<file path="src/rtl/hit_db_feeder_if.sv">
// rtl/hit_db_feeder_if.sv - control, DDR read and detector signal bundle for hit_db_feeder
// Purpose: groups every non-clock/reset signal of the feeder.
//   master : the feeder side (drives requests, detector controls, status)
//   slave  : the environment side (DDR, detector, extender, host)
// Ports (all in the bundle):
//   start/db_base_addr/db_num_words    scan command
//   busy/done/hit_count                scan status
//   rd_req_*/rd_data*                  1-outstanding DDR read port
//   dataBase/dataBaseValid/load/shift  detector feed
//   stop/locationStart/locationEnd     hit handoff
//   hit/ext_done                       detector hit and extender completion
interface hit_db_feeder_if #(
  parameter int DATA_W = 512,
  parameter int ADDR_W = 32
);
  logic              start;
  logic [ADDR_W-1:0] db_base_addr;
  logic [31:0]       db_num_words;
  logic              busy;
  logic              done;
  logic [31:0]       hit_count;

  logic              rd_req_valid;
  logic              rd_req_ready;
  logic [ADDR_W-1:0] rd_req_addr;
  logic [DATA_W-1:0] rd_data;
  logic              rd_data_valid;
  logic              rd_data_ready;

  logic [DATA_W-1:0] dataBase;
  logic              dataBaseValid;
  logic              load;
  logic              shift;
  logic              stop;
  logic [31:0]       locationStart;
  logic [31:0]       locationEnd;
  logic              hit;
  logic              ext_done;

  modport master (
    input  start, db_base_addr, db_num_words, rd_req_ready, rd_data, rd_data_valid, hit, ext_done,
    output busy, done, hit_count, rd_req_valid, rd_req_addr, rd_data_ready,
           dataBase, dataBaseValid, load, shift, stop, locationStart, locationEnd
  );

  modport slave (
    output start, db_base_addr, db_num_words, rd_req_ready, rd_data, rd_data_valid, hit, ext_done,
    input  busy, done, hit_count, rd_req_valid, rd_req_addr, rd_data_ready,
           dataBase, dataBaseValid, load, shift, stop, locationStart, locationEnd
  );
endinterface

</file>
<file path="src/rtl/hit_db_feeder.sv">
// rtl/hit_db_feeder.sv - database-side driver for the w-mer hit detector
// Purpose: fetches db_num_words words from DDR (one request outstanding, one-word
//   prefetch buffer), feeds each word to the detector one nucleotide per cycle,
//   pauses on every hit until the extender reports ext_done, then resumes.
// Ports:
//   clk, rst  clock and synchronous active-high reset
//   bus       hit_db_feeder_if.master (command/status, DDR read port, detector feed)
module hit_db_feeder #(
  parameter int DATA_W  = 512,
  parameter int WMER_NT = 11,
  parameter int ADDR_W  = 32
) (
  input logic             clk,
  input logic             rst,
  hit_db_feeder_if.master bus
);
  localparam logic [31:0]       NT_PER_WORD = 32'(DATA_W / 2);
  localparam logic [7:0]        LAST_POS    = 8'(DATA_W / 2 - WMER_NT);
  localparam logic [ADDR_W-1:0] STRIDE      = ADDR_W'(DATA_W / 8);

  typedef enum logic [2:0] {
    S_IDLE, S_WAITW, S_LOAD, S_SCAN, S_HOLD, S_STOP, S_NEXT, S_DONE
  } state_t;

  state_t            state_q;
  logic [ADDR_W-1:0] base_q;
  logic [31:0]       num_q;
  logic [31:0]       req_idx_q;
  logic [31:0]       cur_idx_q;
  logic [7:0]        pos_q;
  logic [DATA_W-1:0] buf_q;
  logic              buf_full_q;
  logic              outstanding_q;
  logic [DATA_W-1:0] data_base_q;
  logic              dbv_q;
  logic              load_q;
  logic              stop_q;
  logic              done_q;
  logic              busy_q;
  logic [31:0]       loc_start_q;
  logic [31:0]       loc_end_q;
  logic [31:0]       hit_count_q;

  logic              req_valid;
  logic              data_ready;
  logic              req_fire;
  logic              rsp_fire;
  logic [31:0]       word_nt_base;

  // Buffer must be empty and nothing in flight, so a response always finds room.
  assign req_valid    = (state_q != S_IDLE) && (req_idx_q < num_q) && !outstanding_q && !buf_full_q;
  assign data_ready   = !buf_full_q;
  assign req_fire     = req_valid && bus.rd_req_ready;
  assign rsp_fire     = bus.rd_data_valid && data_ready;
  assign word_nt_base = cur_idx_q * NT_PER_WORD;

  assign bus.rd_req_valid  = req_valid;
  assign bus.rd_req_addr   = base_q + ADDR_W'(req_idx_q) * STRIDE;
  assign bus.rd_data_ready = data_ready;
  // Combinational so the detector freezes on the very cycle its comparators fire;
  // the last window position never shifts because there is nothing after it.
  assign bus.shift         = (state_q == S_SCAN) && !bus.hit && (pos_q != LAST_POS);

  assign bus.dataBase      = data_base_q;
  assign bus.dataBaseValid = dbv_q;
  assign bus.load          = load_q;
  assign bus.stop          = stop_q;
  assign bus.done          = done_q;
  assign bus.busy          = busy_q;
  assign bus.locationStart = loc_start_q;
  assign bus.locationEnd   = loc_end_q;
  assign bus.hit_count     = hit_count_q;

  always_ff @(posedge clk) begin
    if (rst) begin
      state_q       <= S_IDLE;
      base_q        <= '0;
      num_q         <= '0;
      req_idx_q     <= '0;
      cur_idx_q     <= '0;
      pos_q         <= '0;
      buf_q         <= '0;
      buf_full_q    <= 1'b0;
      outstanding_q <= 1'b0;
      data_base_q   <= '0;
      dbv_q         <= 1'b0;
      load_q        <= 1'b0;
      stop_q        <= 1'b0;
      done_q        <= 1'b0;
      busy_q        <= 1'b0;
      loc_start_q   <= '0;
      loc_end_q     <= '0;
      hit_count_q   <= '0;
    end else begin
      load_q <= 1'b0;
      stop_q <= 1'b0;
      done_q <= 1'b0;

      if (req_fire) begin
        outstanding_q <= 1'b1;
        req_idx_q     <= req_idx_q + 32'd1;
      end
      if (rsp_fire) begin
        buf_q         <= bus.rd_data;
        buf_full_q    <= 1'b1;
        outstanding_q <= 1'b0;
      end

      // Pulse/level outputs are set on the edge entering their state so they
      // are valid for exactly the cycles spent in that state.
      case (state_q)
        S_IDLE: begin
          if (bus.start) begin
            base_q      <= bus.db_base_addr;
            num_q       <= bus.db_num_words;
            req_idx_q   <= '0;
            cur_idx_q   <= '0;
            hit_count_q <= '0;
            busy_q      <= 1'b1;
            if (bus.db_num_words == 32'd0) begin
              state_q <= S_DONE;
              done_q  <= 1'b1;
            end else begin
              state_q <= S_WAITW;
            end
          end
        end
        S_WAITW: begin
          if (buf_full_q) begin
            state_q     <= S_LOAD;
            data_base_q <= buf_q;
            load_q      <= 1'b1;
            dbv_q       <= 1'b1;
          end
        end
        S_LOAD: begin
          buf_full_q <= 1'b0;
          pos_q      <= '0;
          state_q    <= S_SCAN;
        end
        S_SCAN: begin
          if (bus.hit) begin
            hit_count_q <= hit_count_q + 32'd1;
            loc_start_q <= word_nt_base + 32'(pos_q);
            loc_end_q   <= word_nt_base + NT_PER_WORD - 32'd1;
            dbv_q       <= 1'b0;
            state_q     <= S_HOLD;
          end else if (pos_q == LAST_POS) begin
            dbv_q   <= 1'b0;
            state_q <= S_NEXT;
          end else begin
            pos_q <= pos_q + 8'd1;
          end
        end
        S_HOLD: begin
          if (bus.ext_done) begin
            stop_q  <= 1'b1;
            state_q <= S_STOP;
          end
        end
        S_STOP: begin
          if (pos_q < LAST_POS) begin
            pos_q   <= pos_q + 8'd1;
            dbv_q   <= 1'b1;
            state_q <= S_SCAN;
          end else begin
            state_q <= S_NEXT;
          end
        end
        S_NEXT: begin
          if (cur_idx_q == num_q - 32'd1) begin
            done_q  <= 1'b1;
            state_q <= S_DONE;
          end else begin
            cur_idx_q <= cur_idx_q + 32'd1;
            state_q   <= S_WAITW;
          end
        end
        S_DONE: begin
          busy_q  <= 1'b0;
          state_q <= S_IDLE;
        end
        default: state_q <= S_IDLE;
      endcase
    end
  end
endmodule

</file>
<file path="src/flat_wrapper.sv">
// flat-port wrapper written by rule: the top's interface ports become plain ports
module hit_db_feeder_flat 
#(
  parameter int DATA_W  = 512,
  parameter int WMER_NT = 11,
  parameter int ADDR_W  = 32
)
  (clk, rst, bus_start, bus_db_base_addr, bus_db_num_words, bus_rd_req_ready, bus_rd_data, bus_rd_data_valid, bus_hit, bus_ext_done, bus_busy, bus_done, bus_hit_count, bus_rd_req_valid, bus_rd_req_addr, bus_rd_data_ready, bus_dataBase, bus_dataBaseValid, bus_load, bus_shift, bus_stop, bus_locationStart, bus_locationEnd);
  hit_db_feeder_if #(.DATA_W(DATA_W), .ADDR_W(ADDR_W)) bus_i ();
  input logic clk;
  input logic rst;
  input wire logic [$bits(bus_i.start)-1:0] bus_start;
  input wire logic [$bits(bus_i.db_base_addr)-1:0] bus_db_base_addr;
  input wire logic [$bits(bus_i.db_num_words)-1:0] bus_db_num_words;
  input wire logic [$bits(bus_i.rd_req_ready)-1:0] bus_rd_req_ready;
  input wire logic [$bits(bus_i.rd_data)-1:0] bus_rd_data;
  input wire logic [$bits(bus_i.rd_data_valid)-1:0] bus_rd_data_valid;
  input wire logic [$bits(bus_i.hit)-1:0] bus_hit;
  input wire logic [$bits(bus_i.ext_done)-1:0] bus_ext_done;
  output wire logic [$bits(bus_i.busy)-1:0] bus_busy;
  output wire logic [$bits(bus_i.done)-1:0] bus_done;
  output wire logic [$bits(bus_i.hit_count)-1:0] bus_hit_count;
  output wire logic [$bits(bus_i.rd_req_valid)-1:0] bus_rd_req_valid;
  output wire logic [$bits(bus_i.rd_req_addr)-1:0] bus_rd_req_addr;
  output wire logic [$bits(bus_i.rd_data_ready)-1:0] bus_rd_data_ready;
  output wire logic [$bits(bus_i.dataBase)-1:0] bus_dataBase;
  output wire logic [$bits(bus_i.dataBaseValid)-1:0] bus_dataBaseValid;
  output wire logic [$bits(bus_i.load)-1:0] bus_load;
  output wire logic [$bits(bus_i.shift)-1:0] bus_shift;
  output wire logic [$bits(bus_i.stop)-1:0] bus_stop;
  output wire logic [$bits(bus_i.locationStart)-1:0] bus_locationStart;
  output wire logic [$bits(bus_i.locationEnd)-1:0] bus_locationEnd;
  assign bus_i.start = bus_start;
  assign bus_i.db_base_addr = bus_db_base_addr;
  assign bus_i.db_num_words = bus_db_num_words;
  assign bus_i.rd_req_ready = bus_rd_req_ready;
  assign bus_i.rd_data = bus_rd_data;
  assign bus_i.rd_data_valid = bus_rd_data_valid;
  assign bus_i.hit = bus_hit;
  assign bus_i.ext_done = bus_ext_done;
  assign bus_busy = bus_i.busy;
  assign bus_done = bus_i.done;
  assign bus_hit_count = bus_i.hit_count;
  assign bus_rd_req_valid = bus_i.rd_req_valid;
  assign bus_rd_req_addr = bus_i.rd_req_addr;
  assign bus_rd_data_ready = bus_i.rd_data_ready;
  assign bus_dataBase = bus_i.dataBase;
  assign bus_dataBaseValid = bus_i.dataBaseValid;
  assign bus_load = bus_i.load;
  assign bus_shift = bus_i.shift;
  assign bus_stop = bus_i.stop;
  assign bus_locationStart = bus_i.locationStart;
  assign bus_locationEnd = bus_i.locationEnd;
  hit_db_feeder #(.DATA_W(DATA_W), .WMER_NT(WMER_NT), .ADDR_W(ADDR_W)) u_core (.clk(clk), .rst(rst), .bus(bus_i));
endmodule
</file>
<file path="config.mk">
export PLATFORM = ihp-sg13g2
export DESIGN_NAME = hit_db_feeder_flat
export DESIGN_NICKNAME = d
export VERILOG_FILES = /design/src/rtl/hit_db_feeder_if.sv /design/src/rtl/hit_db_feeder.sv /design/src/flat_wrapper.sv
export SDC_FILE = /design/constraint.sdc
export NUM_CORES = 2
export LEC_CHECK = 0
export BUFFER_PORTS_ARGS = -buffer_cell sg13g2_buf_4
export CAP_MARGIN = 10
export CORE_UTILIZATION = 55
export DETAILED_ROUTE_END_ITERATION = 10
export HOLD_SLACK_MARGIN = 0.1
export PLACE_DENSITY = 0.92
export SKIP_CTS_REPAIR_TIMING = 1
export SYNTH_ARGS = -nofsm -noshare
export SYNTH_HDL_FRONTEND = slang
export SYNTH_SLANG_ARGS = --single-unit
</file>
<file path="constraint.sdc">
create_clock -name clk -period 3 [get_ports clk]
set_input_delay 0.15 -clock clk [delete_from_list [all_inputs] [get_ports clk]]
set_output_delay 0.15 -clock clk [all_outputs]
set_load 0.01 [all_outputs]
</file>
==> metrics.txt <==
mean post-synth cell area ~16 sq um; Metal3 WL ~160000 microns; skew final around 0.028 ns; mapped cell area around 0.10 sq mm; Req. time, crit path 2.85 ns; clk root buf buf_16; RSZ-0062 raised after global routing yes; CP arrival ~3.5 ns; crit-path cells buf_2, a22oi_1, o21ai_1, a221oi_1, o21ai_1, o21ai_1, a21oi_2, a221oi_1, buf_2, o21ai_1, a22oi_1, a21o_1, a22oi_1, and2_1, nor4_2, buf_4; initial antenna violation count 5; H-Tree Depth 5; share of cells above drive strength 1 15.54%; CORE AREA 0.1837 sq mm; worst setup margin -0.6385 ns; CTS tree done; max-slew violations 0; final period utilization 121.3%; sequential area share after synthesis around three fifths; worst vdd rail ir drop around 0.011 V; area of the multi-input gates about 0.036 sq mm; Worst path most repeated cell o21ai_1; CTS sink count about 1200; tap cell count 0; most common cell in the netlist nand2_1; slowest CP cell nor4_2; row cnt roughly 110; Clock Latency Late Sink roughly 0.44 ns; CP endpoint kind output port; PortBufs roughly 1200; synth top area cells dfrbpq_1 (59%), nand2_1 (17%), a21oi_1 (11%); post-synth cell types 38; Die Wd roughly 470 microns; compound-cell area share of the yosys netlist 12.47%; FILL cells 4778; failing checks max-fanout violations, negative setup slack; pin count of the biggest net entering global routing 17; Synth Warn # 1; Vias approximately 72000; Max Clk Rate around 270 MHz; pre-CTS WS about 0.22 ns; Cell Pwr Density 312.5 mW/mm^2; Primary FF master, synth dfrbpq_1; vias in the first global route 54510; xor and xnor area share after synthesis 1.807%; top layer in use Metal5; global-route usage over all layers between 10% and 20%; slowest stage delay, CP between 0.2 and 0.3 ns; final wirelength 476100 microns; DR DRC count 0; Initial Utilization a little under three fifths; Yosys reg bits 1235; GRT overflow 0; post-synthesis mux area share less than 1%; Synth area leader dfrbpq_1; post-synth top area share between 50% and 60%; commonest cells in the netlist nand2_1 (2326), dfrbpq_1 (1235), a21oi_1 (1186), buf_1 (596), nor2_1 (161); Simple-Gate Fraction of Synth Area 20.98%; largest family of logic cells by synthesized area simple AND/OR/NAND/NOR gates; max-fanout violation count 1; Hold Crit Class reg -> reg; DR pass1 iterations 6; CP Max Fanout 7; Pwr Total ~47 mW; FF/Latch Area 0.06052 sq mm; minimum clock period between 3 and 4 ns; Bufs on Longest Clock Path 4; status finished with violations; Final Hold Viols 0; Initial DRC Count 12100; CP Launch Type flop; first-pass GRT wire length ~460000 microns; DR WL Metal4 125400 microns; Mapped Cells ~6300; Clock Pin Slew Worst Setup and Hold Paths approximately 0.020 ns; Wirelength per Cell 48.74 microns; TritonCTS Buffers about 200; Setup Viol. Count Final 6; Worst slew margin roughly two thirds; I/O Pins about 1200; Die ar. 0.2169 sq mm; area delta synth->final 48.48%; dpl hpwl 237500 microns; Chip Height roughly 470 microns; Max-Cap Viols 0; CP Class reg -> out; setup TNS -2.027 ns; leak pwr 3738 nW; Metal2 Wirelength ~190000 microns; DRT antenna net count 0; final core utilization between 80% and 90%; Worst-Margin Slew ~0.79 ns; fin nets a little over 10000; drt via density around 7.4; Final Wtd Congestion 0.6326
cell families after synthesis:
kind of cell    Yosys count
xor+xnor                127
compound gates         1371
buf+inv                 709
mux                      12
other cells               1
simple gates           2815
flops                  1235
report_power, final:
part | switching, mW | internal [mW] | total, mW
Sequential | 0.655 | 23.5 | 24.2
Combinational | 4.31 | 2.40 | 6.71
Clock | 6.25 | 10.2 | 16.5
Total | 11.2 | 36.1 | 47.4
path summary, 6_finish.rpt:
check / cells after the start / slack, ns / to / from
worst max-delay path: 16 / -0.64 / bus_rd_req_addr[30] / u_core.req_idx_q[10]$_SDFF_PP0_
worst min-delay path: 2 / 0.29 / u_core.bus.dataBase[218]$_SDFFE_PP0P_ / u_core.buf_q[218]$_SDFFE_PP0P_
worst max register to register: 14 / -0.07 / u_core.cur_idx_q[13]$_SDFFE_PP0P_ / u_core.num_q[0]$_SDFFE_PP0P_
worst min register to register: 2 / 0.29 / u_core.bus.dataBase[218]$_SDFFE_PP0P_ / u_core.buf_q[218]$_SDFFE_PP0P_
metal layers:
layer | vias up | GRT usage (%)
Metal2 | 33840 | 46.40
Metal1 | 27060 | -
Metal4 | 1019 | 4.151
Metal3 | 10530 | 25.91
Metal5 | - | 0.3784
area by class of cell:
type                            instances  area share, %
Sequential cell                      1235          39.95
Multi-Input combinational cell       4325          23.92
Timing Repair Buffer                 2693          23.68
Clock buffer                          210          6.287
Tie cell                             1235          5.916
Inverter                               63         0.2263
Antenna cell                            6        0.02156
stage by stage:
| step | cell area (sq um) | std cells | hold WS, ns |
|---|---|---|---|
| 4_1_cts | 138300 | 8951 | -0.2180 |
| 6_report | 151500 | 9767 | 0.2927 |
| 3_3_place_gp | 128800 | 8741 | 0.2744 |
| 2_1_floorplan | 111000 | 7504 | 0.2535 |
| 5_1_grt | 151500 | 9766 | 0.2010 |
| 3_5_place_dp | 128800 | 8741 | 0.2818 |
layout by cell type (no fill, tap or decap), types with 12 or more instances in the layout:
master         instances
nand2_1             2326
tiehi               1235
buf_4               1233
dfrbpq_1            1224
a21oi_1             1185
dlygate4sd3_1        793
buf_1                634
buf_16               211
nor2_1               158
o21ai_1               93
xnor2_1               91
inv_1                 63
nand3_1               51
nor3_1                51
a22oi_1               44
nand2b_1              38
xor2_1                36
and2_1                31
nor4_1                31
a21o_1                30
buf_2                 25
nor2b_1               22
nand4_1               21
or2_1                 17
a221oi_1              16
nand3b_1              14
nor2_2                12
mux2_1                12
worst max-delay path, delay by kind of cell, from the launching register on:
kind / cells / cell delay, ns
compound gates: 11 / 1.93
buf+inv: 3 / 0.51
simple gates: 2 / 0.43
flops: 1 / 0.19
state kept, by name (all words and copies together) (netlist names), 3 cells and up:
name / flops
u_core.num_q: 32
u_core.state_q: 3
u_core.bus.dataBase: 512
u_core.cur_idx_q: 32
u_core.buf_q: 512
u_core.base_q: 32
u_core.req_idx_q: 32
u_core.bus.hit_count: 32
u_core.pos_q: 8
u_core.bus.locationStart: 8
u_core.bus.locationEnd: 25
Power figures use the tool's default switching activity.
